<file path="src/rtl/alu_exec_unit.sv">
// alu_exec_unit: registered execute stage; bit-serial shifts with valid/ready stalls.
//   Inputs:  clk, rst_n (async, active-low), flush, in_valid, alu_op[2:0],
//            op_a/op_b[XLEN-1:0], rd_in[4:0], out_ready
//   Outputs: in_ready, out_valid, result[XLEN-1:0], zero, rd_out[4:0], busy
module alu_exec_unit #(
  parameter int XLEN = 32,
  parameter int SHW  = 5
) (
  input  logic            clk,
  input  logic            rst_n,
  input  logic            flush,
  input  logic            in_valid,
  output logic            in_ready,
  input  logic [2:0]      alu_op,
  input  logic [XLEN-1:0] op_a,
  input  logic [XLEN-1:0] op_b,
  input  logic [4:0]      rd_in,
  output logic            out_valid,
  input  logic            out_ready,
  output logic [XLEN-1:0] result,
  output logic            zero,
  output logic [4:0]      rd_out,
  output logic            busy
);
  typedef enum logic {IDLE, SHIFT} state_t;
  state_t state_q, state_d;
  logic [SHW-1:0] cnt_q, cnt_d, shamt;
  logic [XLEN-1:0] sh_q, sh_d, sh_nxt, alu_res, result_q, result_d;
  logic [4:0] rd_q, rd_d, rd_out_q, rd_out_d;
  logic dir_q, dir_d, out_valid_q, out_valid_d, zero_q, zero_d;
  logic slot_free, acc, start, fin, step, wr;
  assign shamt     = op_b[SHW-1:0];
  assign slot_free = !out_valid_q || out_ready;
  assign in_ready  = (state_q == IDLE) && !flush && slot_free;
  assign acc       = in_valid && in_ready;
  assign start     = acc && (alu_op == 3'b101 || alu_op == 3'b110) && (shamt != '0);
  assign sh_nxt    = dir_q ? (sh_q >> 1) : (sh_q << 1);
  // Final shift waits at cnt==1 if the output slot is still occupied.
  assign fin       = (state_q == SHIFT) && (cnt_q == SHW'(1)) && slot_free && !flush;
  assign step      = (state_q == SHIFT) && (cnt_q > SHW'(1)) && !flush;
  assign wr        = (acc && !start) || fin;
  always_comb begin
    alu_res = '0;
    case (alu_op)
      3'b000:  alu_res = op_a + op_b;
      3'b001:  alu_res = op_a - op_b;
      3'b010:  alu_res = op_a | op_b;
      3'b011:  alu_res = op_a & op_b;
      3'b100:  alu_res = op_a ^ op_b;
      3'b101:  alu_res = op_a << shamt;
      3'b110:  alu_res = op_a >> shamt;
      default: alu_res = {{(XLEN-1){1'b0}}, $signed(op_a) < $signed(op_b)};
    endcase
  end
  always_comb begin
    state_d     = flush ? IDLE : start ? SHIFT : fin ? IDLE : state_q;
    cnt_d       = flush ? '0 : start ? shamt : fin ? '0 : step ? cnt_q - SHW'(1) : cnt_q;
    sh_d        = start ? op_a : step ? sh_nxt : sh_q;
    dir_d       = start ? alu_op[1] : dir_q;
    rd_d        = start ? rd_in : rd_q;
    result_d    = wr ? (fin ? sh_nxt : alu_res) : result_q;
    zero_d      = wr ? (result_d == '0) : zero_q;
    rd_out_d    = wr ? (fin ? rd_q : rd_in) : rd_out_q;
    out_valid_d = flush ? 1'b0 : wr ? 1'b1 : (out_valid_q && !out_ready);
  end
  always_ff @(posedge clk or negedge rst_n) begin
    if (!rst_n) begin
      state_q     <= IDLE;
      cnt_q       <= '0;
      sh_q        <= '0;
      dir_q       <= 1'b0;
      rd_q        <= '0;
      result_q    <= '0;
      zero_q      <= 1'b0;
      rd_out_q    <= '0;
      out_valid_q <= 1'b0;
    end else begin
      state_q     <= state_d;
      cnt_q       <= cnt_d;
      sh_q        <= sh_d;
      dir_q       <= dir_d;
      rd_q        <= rd_d;
      result_q    <= result_d;
      zero_q      <= zero_d;
      rd_out_q    <= rd_out_d;
      out_valid_q <= out_valid_d;
    end
  end
  assign out_valid = out_valid_q;
  assign result    = result_q;
  assign zero      = zero_q;
  assign rd_out    = rd_out_q;
  assign busy      = state_q != IDLE;
endmodule

</file>
<file path="config.mk">
export PLATFORM = ihp-sg13g2
export DESIGN_NAME = alu_exec_unit
export DESIGN_NICKNAME = d
export VERILOG_FILES = /design/src/rtl/alu_exec_unit.sv
export SDC_FILE = /design/constraint.sdc
export NUM_CORES = 1
export LEC_CHECK = 0
export BUFFER_PORTS_ARGS = -buffer_cell sg13g2_buf_2
export CAP_MARGIN = 10
export CORE_MARGIN = 20
export CORE_UTILIZATION = 40
export DETAILED_ROUTE_END_ITERATION = 12
export REMOVE_ABC_BUFFERS = 1
export SYNTH_ARGS = -nofsm -noshare
export SYNTH_HDL_FRONTEND = slang
export SYNTH_SLANG_ARGS = --single-unit
</file>
<file path="constraint.sdc">
create_clock -name clk -period 3.9 [get_ports clk]
set_input_delay 0.195 -clock clk [delete_from_list [all_inputs] [get_ports clk]]
set_output_delay 0.195 -clock clk [all_outputs]
set_load 0.01 [all_outputs]
</file>
# Word level (Yosys, flattened, before mapping)
# Index checks and enable logic that the tools add are counted.
# word_totals
ff_bits,83
inputBits,77
output_inout_bits,41
word_cells,68
# classes
n_addsub,3
order_cmp,2
n_eq_ne,7
n_shift,2
n_mux,16
bitwise_logic,4
reduce_logical,25
# ops
operator,n
one-hot mux 32 bit (7 select lines),1
two-way mux 32 bit,5
adder 32 bit,1
AND 32 bit,1
logical NOT 32 bit,1
< comparator 32 bit,1
OR 32 bit,1
<< shifter 32 x 5 -> 32 bit,1
right shift 32 x 5 -> 32 bit,1
subtractor 32 bit,1
bitwise XOR 32 bit,1
two-way mux 5 bit,5
logical AND 1 bit,12
"equality test 3 bit, second input constant",3
"equality test 3 x 2 -> 1 bit, second input constant",2
"equality test 5 x 1 -> 1 bit, second input constant",1
"greater-than comparator 5 x 1 -> 1 bit, second input constant",1
two-way mux 1 bit,5
nonzero test 5 bit,1
"subtractor 5 x 1 -> 5 bit, second input constant",1
logical NOT 1 bit,4
nonzero test 4 bit,1
"equality test 3 x 1 -> 1 bit, second input constant",1
logical NOT 3 bit,1
other kinds (4),6

# Depth between registers and ports, before layout
# Gate-level depths: netlist of the first run.
# depth
word_depth,11
mapped_depth,20
ltp_nobuf,15

# Least setup slack after synthesis of the first run
# Ideal clock, no wire load.
# synth_path
kind,input -> register
start,in op_b[1]
end,"reg zero_q, in the netlist zero"
setup_time_ps,129
arrival_ps,2342
required_time_ps,3771
setup_slack_ps,1428
stages,16
path_buffers,5
cell_sequence,buf_4 -> buf_4 -> buf_4 -> buf_1 -> buf_1 -> mux4_1 -> a21oi_1 -> o21ai_1 -> a221oi_1 -> nand4_1 -> a22oi_1 -> o21ai_1 -> or4_1 -> nor4_1 -> nand4_1 -> o21ai_1
# synth_between
elab_chain_len,7
elab_cells_between_ends,17
classes_between,add/sub (2); order compare (1); shift (2); mux (3); bitwise (3); reduce/logical (6)
# synth_lines
element,line_no,source
from (decl),16,"input logic [XLEN-1:0] op_b,"
branches (longest 5 deep; another with subtractor 32 bit),-,
two-way mux 32 bit *,61,result_d = wr ? (fin ? sh_nxt : alu_res) : result_q;
net result_d[27],28,"logic [XLEN-1:0] sh_q, sh_d, sh_nxt, alu_res, result_q, result_d;"
logical NOT 32 bit *,62,zero_d = wr ? (result_d == '0) : zero_q;
to (signal assigned),84,zero_q <= zero_d;
to (decl),30,"logic dir_q, dir_d, out_valid_q, out_valid_d, zero_q, zero_d;"
# Mark *: on every way through the listed nets, which the timed path passes.
# A chain may end at the register's enable or synchronous reset.

# Worst setup path after layout of the first run
# layout_path
start,in op_b[2]
end,"reg zero_q, in the netlist zero"
# Same word-level chain as after synthesis.

==> impl_metrics.ini, run 1 <==
[run_status]
status = finished with violations
violations = fanout limit

[placed_design]
preCtsSetupSlack_ns = 0.299
io_buffers = 117
place_hpwl_um = 60000
place.gp.congestion = 0.615

[clocking]
clock-sinks = 83
worstSkewPairLatency_ns = 0.31
clk_pin_slew_ns = 0.03
ctsResizeCount = 0
post-cts-setup-buffers = 0
cts_tree = built
clock_path_buffers = 2
cts_made_buffers = 17
root_buffer = buf_8
cts.htree.levels = 4
cts_hold_buf = 0

[floorplanning]
initial_core_util_pct = 40.5
die_w_um = 277
dieArea_um2 = 76800
die_h_um = 277
fp-row-count = 62
nWellTaps = 0
core_um2 = 55500
io_pins = 118

[cells_and_area]
drive_above_1_share_pct = 8.50
seqCellArea_um2 = 4070
multi_input_area_um2 = 15800
final_cell_mix = nand2_1, buf_1, o21ai_1
final_common_cell = nand2_1
fill_cells = 3565
antenna_cells = 0
nets = 1971
syn2layout_area_growth_pct = 5.07

[pwr]
switching_share_pct = 31.7
vdd_drop_max_mv = 5.45
internal_power_w = 0.00263
p_leak_nw = 2090
clock_power_share_pct = 24.6
p_switching_w = 0.00122
powerDensity_nw_per_um2 = 163
p_seq_share_pct = 40.5
comb_power_share_pct = 34.9

[detailed_routing]
post_drt_wl_per_cell_um = 38.0
routed-wl-metal3_um = 34900
num_vias = 14300
first_pass_iters = 4
drc_errors = 0
routed-wl-metal4_um = 5860
drtIter0Drc = 1062
routedLengthmetal2_um = 31200
drt_wl_total_um = 72400
via_per_inst = 7.51
ant_nets = 0

[timing]
hold_viol_final = 0
fin_tns_setup_ns = 0
worst_pin_slew_ns = 0.600
fmax_ghz = 0.299
worst_clock_skew_ns = 0.00635
finalSetupViolations = 0
maxSlewHeadroom_pct = 76.1
period_minus_slack_ns = 3.34
rsz0062_at_grt = no
drv_fanout = 1
setup_slack_ns = 0.558
finalMaxSlewViolations = 0
min_period_over_period_pct = 85.7

[worst_setup_path]
cp_max_fo = 8
r2r_setup_slack_ns = 0.65
arrival_ns = 3.52
critPathCaptureType = flip-flop
required_ns = 4.07
worst-setup-path-type = in -> reg
start_kind = primary input

[yosys]
netlist_area_um2 = 22500
yosysTopAreaCell = dfrbpq_1
yosys-top-cells-area = dfrbpq_1, mux2_1, o21ai_1
yosysWarnings = 1
ys_types = 39
synth.ff_latch_count = 83
syn_avg_cell_area_um2 = 12.5
syn_inst = 1802
yosysTopAreaCellShare_pct = 18.1
ys_seq_area_share_pct = 18.1

[global_route]
grt_pass1_vias = 13800
grt-ovfl-total = 0
grt_util_all_layers_pct = 12.1
grt_start_max_net_pins = 17
grt_pass1_wl_um = 106000
antenna_found_initial = 0

[flow_run]
cap_violations = 0

[hold_path]
hold_path_class = in -> reg
[power by group through the flow]
stage / Clock [W] / Sequential [W] / Combinational [W]
global placement: 0 / 0.00156 / 0.00129
global route: 0.000992 / 0.00157 / 0.00144
floorplan: 0 / 0.00155 / 0.000772
CTS: 0.000954 / 0.00156 / 0.00131
finish: 0.000948 / 0.00156 / 0.00134
detailed placement: 0 / 0.00156 / 0.00130
[registers in the layout, summed over array words and instances, names as in the netlist]
register   flops
out_valid      1
busy           1
dir_q          1
sh_q          32
rd_out         5
result        32
cnt_q          5
zero           1
rd_q           5
[layout make-up]
class / count / share of cell area (%)
Multi-Input combinational cell: 1409 / 67.1
Sequential cell: 83 / 17.2
Timing Repair Buffer: 318 / 10.7
Clock buffer: 17 / 3.17
Inverter: 65 / 1.51
Clock inverter: 13 / 0.299
[routing by layer]
metal / share of wire (%) / GRT usage (%)
Metal2: 43 / 27.4
Metal3: 48 / 20.9
Metal4: 8.1 / 0.678
Metal5: 0.75 / 0.219
[worst max-delay path: stages]
cell and delay, ns:
buf_2 0.10, buf_1 0.21, buf_1 0.18, buf_1 0.23, buf_1 0.23, buf_1 0.22, mux2_1 0.28, mux4_1 0.21
nand2b_1 0.05, a21oi_1 0.11, nor4_1 0.19, nand3b_1 0.16, nor4_1 0.39, nand4_1 0.19, nor4_1 0.29, nand4_1 0.17
o21ai_1 0.11
[cell families after synthesis]
logic type	synth area share [%]
muxes	17.8
AOI/OAI and AO/OA	21.7
and+or+nand+nor	26.9
buffers and inverters	11.4
DFF	18.1
xor gates and xnor gates	4.00
[cells in the mapped netlist]
| cell type | number |
|---|---|
| nand2_1 | 202 |
| buf_1 | 170 |
| o21ai_1 | 170 |
| mux2_1 | 145 |
| nor2_1 | 128 |
| a21oi_1 | 122 |
| dfrbpq_1 | 83 |
| a22oi_1 | 78 |
| a221oi_1 | 72 |
| inv_1 | 63 |
| nor2b_1 | 57 |
| nor3_1 | 55 |
| nand2b_1 | 47 |
| nand3_1 | 45 |
| buf_2 | 42 |
| or2_1 | 38 |
| mux4_1 | 36 |
| and2_1 | 35 |
| xnor2_1 | 31 |
| xor2_1 | 31 |
| nand4_1 | 25 |
| a21o_1 | 24 |
| buf_4 | 22 |
| nor4_1 | 13 |
| and3_1 | 10 |
| buf_8 | 10 |
| nand3b_1 | 10 |
| or3_1 | 6 |
| nor4_2 | 5 |
| or4_1 | 5 |
| nand2b_2 | 4 |
| a21oi_2 | 3 |
| and4_1 | 3 |
| nor2b_2 | 3 |
| nor3_2 | 3 |
| inv_2 | 2 |
| nand2_2 | 2 |
| buf_16 | 1 |
| nor2_2 | 1 |
[metrics by stage]
stage / util (%) / cell area, um^2 / std cells / total power (W) / hold WS (ns)
after global routing: 42.6 / 23600 / 1905 / 0.00400 / 0.00789
after detailed placement: 41.1 / 22800 / 1875 / 0.00286 / 0.281
final: 42.6 / 23600 / 1905 / 0.00385 / 0.0507
after CTS: 42.6 / 23600 / 1905 / 0.00382 / 0.0168
after floorplan: - / 20300 / 1557 / 0.00232 / 0.248
after global placement: 41.1 / 22800 / 1875 / 0.00285 / 0.283
[path summary, 6_finish.rpt]
kind | to | start | depth (start not counted)
setup / recovery | zero | op_b[2] | 17
hold / removal | out_valid | flush | 2
setup reg to reg | zero | cnt_q[3] | 15
hold reg to reg | sh_q[0] | sh_q[0] | 2
max in group asynchronous | rd_q[0] | rst_n | 5
min in group asynchronous | result[9] | rst_n | 1
(Power assumes the default switching activity.)
==> run 2, diff against run 1 <==
--- a/config.mk
+++ b/config.mk
@@ -7,6 +7,7 @@
 export LEC_CHECK = 0
 export BUFFER_PORTS_ARGS = -buffer_cell sg13g2_buf_2
 export CAP_MARGIN = 10
+export CORE_ASPECT_RATIO = 0.9
 export CORE_MARGIN = 20
 export CORE_UTILIZATION = 40
 export DETAILED_ROUTE_END_ITERATION = 12
==> run 2 against run 1 <==
Sequential share of layout area about the same. The run still ends with fanout limit unresolved. First-iteration DRC count increased by 14%. Maximum frequency decreased by 5.6%. Sequential power about the same. Sequential cell count unchanged.
==> impl_metrics.ini, run 2 (synthesis gave the netlist of run 1 again) <==
[clocking]
clock_path_buffers = 2
worstSkewPairLatency_ns = 0.31
post-cts-setup-buffers = 0
cts.htree.levels = 4
cts_made_buffers = 17
cts_tree = built
cts_hold_buf = 0
clk_pin_slew_ns = 0.03
clock-sinks = 83
root_buffer = buf_8
ctsResizeCount = 0

[cells_and_area]
syn2layout_area_growth_pct = 5.01
antenna_cells = 0
multi_input_area_um2 = 15800
nets = 1969
final_common_cell = nand2_1
drive_above_1_share_pct = 8.72
seqCellArea_um2 = 4070
fill_cells = 3525
final_cell_mix = nand2_1, buf_1, o21ai_1

[detailed_routing]
via_per_inst = 7.57
first_pass_iters = 5
drt_wl_total_um = 72500
routedLengthmetal2_um = 30300
highest_layer = Metal5
drc_errors = 0
routed-wl-metal3_um = 35200
post_drt_wl_per_cell_um = 38.1
routed-wl-metal4_um = 6270
ant_nets = 0
num_vias = 14400
drtIter0Drc = 1213

[timing]
finalSetupViolations = 0
min_period_over_period_pct = 90.8
rsz0062_at_grt = no
worst_pin_slew_ns = 0.657
fmax_ghz = 0.282
hold_ws_ns = 0.0487
drv_fanout = 1
period_minus_slack_ns = 3.54
finalMaxSlewViolations = 0
fin_tns_setup_ns = 0
hold_viol_final = 0
worst_clock_skew_ns = 0.00936
maxSlewHeadroom_pct = 73.8

[global_route]
antenna_found_initial = 1
grt_start_max_net_pins = 17
grt_util_all_layers_pct = 12.1
grt-ovfl-total = 0
grt_pass1_wl_um = 106000
grt_pass1_vias = 13800

[worst_setup_path]
start_kind = primary input
required_ns = 4.07
critPathCaptureType = flip-flop
timing.rr.start = cnt_q[3]
cp_max_fo = 8
crit_family = simple AND/OR/NAND/NOR gates
cp_common_cell = buf_1
worst-setup-path-type = in -> reg
cp_cell_sequence = buf_2 > buf_1 > buf_1 > buf_1 > mux4_1 > mux2_1 > mux2_1 > a221oi_1 > nand2b_1 > nor2b_1 > nand3b_1 > nor4_1 > buf_1 > nand4_1 > nor4_1 > nand4_1 > o21ai_1
slowest_delay_ns = 0.33
slowest_stage = buf_1
cp_num_buf_inv = 5
arrival_ns = 3.71
worstSetupStartpoint = op_b[0]

[hold_path]
hold_path_class = in -> reg
hold_start = flush

[pwr]
p_leak_nw = 2040
powerDensity_nw_per_um2 = 164
vdd_drop_max_mv = 4.26

[floorplanning]
initial_core_util_pct = 41.1
io_pins = 118
core_um2 = 54700
die_h_um = 265
fp-row-count = 58
die_w_um = 290
dieArea_um2 = 76800
nWellTaps = 0

[placed_design]
place_hpwl_um = 59400
io_buffers = 117
place.gp.congestion = 0.612

[flow_run]
cap_violations = 0

[run_status]
violations = fanout limit
status = finished with violations
[run 2: cell count changes in the layout (fill, tap and decap cells not counted)]
cell   delta
buf_2     +5
buf_1     -6
buf_4     -1
[run 2: final cells by class]
class | instances | area share, %
multi-input cells | 1409 | 67.1
flip-flops and latches | 83 | 17.2
repair buffers | 316 | 10.7
clock buffers | 17 | 3.17
inverters | 65 | 1.51
clock inverters | 13 | 0.300
[run 2: final timing paths]
path	endpoint	slack, ns	cells after the start
min in group asynchronous	result[14]	0.13	1
max in group asynchronous	result[27]	2.79	5
max reg2reg	zero	0.39	16
min	out_valid	0.05	2
min reg2reg	rd_out[1]	0.30	2
max	zero	0.36	17
[run 2: power by group]
| part | switching (W) | internal (W) |
|---|---|---|
| clock | 0.000364 | 0.000626 |
| combinational | 0.000777 | 0.000561 |
| sequential | 0.000112 | 0.00144 |
| total | 0.00125 | 0.00263 |
[run 2: per-layer routing]
| layer | track usage, % | vias to the layer above |
|---|---|---|
| Metal1 | - | 6626 |
| Metal2 | 26.7 | 6859 |
| Metal3 | 21.1 | 845 |
| Metal4 | 1.04 | 68 |
| Metal5 | 0.195 | - |
[run 2: through the flow]
| step | setup WS [ns] | cells | instance area [um^2] | utilization (%) | total power, W |
|---|---|---|---|---|---|
| 3_3_place_gp | 0.230 | 1873 | 22800 | 41.7 | 0.00285 |
| 2_1_floorplan | 0.794 | 1557 | 20300 | - | 0.00232 |
| 3_5_place_dp | 0.130 | 1873 | 22800 | 41.7 | 0.00286 |
| 4_1_cts | 0.441 | 1903 | 23600 | 43.2 | 0.00386 |
| 5_1_grt | 0.195 | 1903 | 23600 | 43.2 | 0.00404 |
| 6_report | 0.358 | 1903 | 23600 | 43.2 | 0.00388 |
==> run 3, diff against run 2 <==
--- a/config.mk
+++ b/config.mk
@@ -9,8 +9,9 @@
 export CAP_MARGIN = 10
 export CORE_ASPECT_RATIO = 0.9
 export CORE_MARGIN = 20
-export CORE_UTILIZATION = 40
+export CORE_UTILIZATION = 69
 export DETAILED_ROUTE_END_ITERATION = 12
+export PLACE_DENSITY = 0.9
 export REMOVE_ABC_BUFFERS = 1
 export SYNTH_ARGS = -nofsm -noshare
 export SYNTH_HDL_FRONTEND = slang
==> run 3 against run 2 <==
Largest cell class unchanged. Final area is 0.20% lower. Via count is 4.6% higher. The run still ends with fanout limit unresolved. Die area is 37% lower. Total power is 1.2% lower. Worst setup slack better by 0.13 ns. Register-to-register slack better by 0.33 ns. Global-route usage is 5.8 points higher. Largest power group unchanged. Sequential power hardly changed. Clock power is 4.0% lower. Non-clock buffer count is 5 lower. First-iteration DRC count is 55% higher.
==> impl_metrics.ini, run 3 (synthesis gave the netlist of run 1 again) <==
[clocking]
post-cts-setup-buffers = 0
ctsResizeCount = 0
clk_pin_slew_ns = 0.03
cts.htree.levels = 4
cts_tree = built
cts_made_buffers = 17
clock-sinks = 83
clock_path_buffers = 2
root_buffer = buf_8
worstSkewPairLatency_ns = 0.32
cts_hold_buf = 0

[worst_setup_path]
start_kind = primary input
worst-setup-path-type = in -> reg
r2r_setup_slack_ns = 0.72
arrival_ns = 3.59
required_ns = 4.07
cp_max_fo = 8
critPathCaptureType = flip-flop

[timing]
worst_clock_skew_ns = 0.0211
finalSetupViolations = 0
finalMaxSlewViolations = 0
period_minus_slack_ns = 3.41
hold_ws_ns = 0.0528
hold_viol_final = 0
maxSlewHeadroom_pct = 72.3
fmax_ghz = 0.293
rsz0062_at_grt = no
worst_pin_slew_ns = 0.695
fin_tns_setup_ns = 0
min_period_over_period_pct = 87.5
drv_fanout = 1

[run_status]
status = finished with violations
violations = fanout limit

[cells_and_area]
syn2layout_area_growth_pct = 4.80
final_cell_mix = nand2_1, buf_1, o21ai_1
nets = 1964
fill_cells = 1469
final_common_cell = nand2_1
drive_above_1_share_pct = 8.43
antenna_cells = 0

[floorplanning]
initial_core_util_pct = 71.1
fp-row-count = 44
nWellTaps = 0
dieArea_um2 = 48700
die_w_um = 230
die_h_um = 211
core_um2 = 31600
io_pins = 118

[detailed_routing]
via_per_inst = 7.93
ant_nets = 0
drtIter0Drc = 1885
num_vias = 15100
routed-wl-metal3_um = 30300
drt_wl_total_um = 67700
routedLengthmetal2_um = 25800
routed-wl-metal4_um = 10100
drc_errors = 0
post_drt_wl_per_cell_um = 35.7
first_pass_iters = 5

[global_route]
grt_pass1_vias = 13800
antenna_found_initial = 0
grt_pass1_wl_um = 99800
grt_start_max_net_pins = 17
grt-ovfl-total = 0
grt_util_all_layers_pct = 17.9

[flow_run]
cap_violations = 0

[placed_design]
io_buffers = 117
place_hpwl_um = 54800
place.gp.congestion = 0.680

[pwr]
powerDensity_nw_per_um2 = 163
vdd_drop_max_mv = 5.22
p_leak_nw = 648
power_w = 0.00384

[hold_path]
hold_path_class = in -> reg
## run 3: final timing paths
check,from,depth (start not counted),to
setup / recovery,op_b[0],20,zero
setup reg to reg,cnt_q[3],14,zero
hold reg to reg,zero,2,zero
max in group asynchronous,rst_n,4,result[31]
hold / removal,flush,2,out_valid
min in group asynchronous,rst_n,1,rd_q[3]
## run 3: power by group
group          total [W]  switching [W]  internal, W
Clock           0.000951       0.000326     0.000625
Sequential       0.00156       0.000115      0.00144
Combinational    0.00133       0.000771     0.000558
Total            0.00384        0.00121      0.00262
## run 3: metal layers
layer / track usage, % / part of all wire (%) / up-vias
Metal5: 0.667 / 2.1 / -
Metal1: - / - / 6621
Metal3: 29.5 / 45 / 1533
Metal2: 40.0 / 38 / 6781
Metal4: 2.42 / 15 / 121
## run 3: layout make-up
cell class              count  area (um^2)  area share, %
clock buffers              17          749           3.18
flip-flops and latches     83         4070           17.3
repair buffers            311         2470           10.5
multi-input cells        1409        15800           67.2
clock inverters            13         70.8          0.300
inverters                  65          357           1.52
## run 3: stage by stage
stage	area (um^2)	instances	util (%)	worst slack (ns)
3_3_place_gp	22700	1868	72.0	0.503
5_1_grt	23600	1898	74.5	0.391
3_5_place_dp	22700	1868	72.0	0.307
4_1_cts	23600	1898	74.5	0.619
6_report	23600	1898	74.5	0.486
2_1_floorplan	20300	1557	-	0.794
## run 3: critical path, cell delays in order
cell,delay (ns)
buf_2,0.12
buf_2,0.19
buf_1,0.25
buf_1,0.21
buf_1,0.28
mux4_1,0.24
mux2_1,0.16
nand2_1,0.05
o21ai_1,0.05
nand2_1,0.05
nand3_1,0.12
o21ai_1,0.12
nand3_1,0.14
nor2b_1,0.13
nand3b_1,0.17
nor4_1,0.43
nand4_1,0.19
nor4_1,0.18
nand4_1,0.17
o21ai_1,0.11
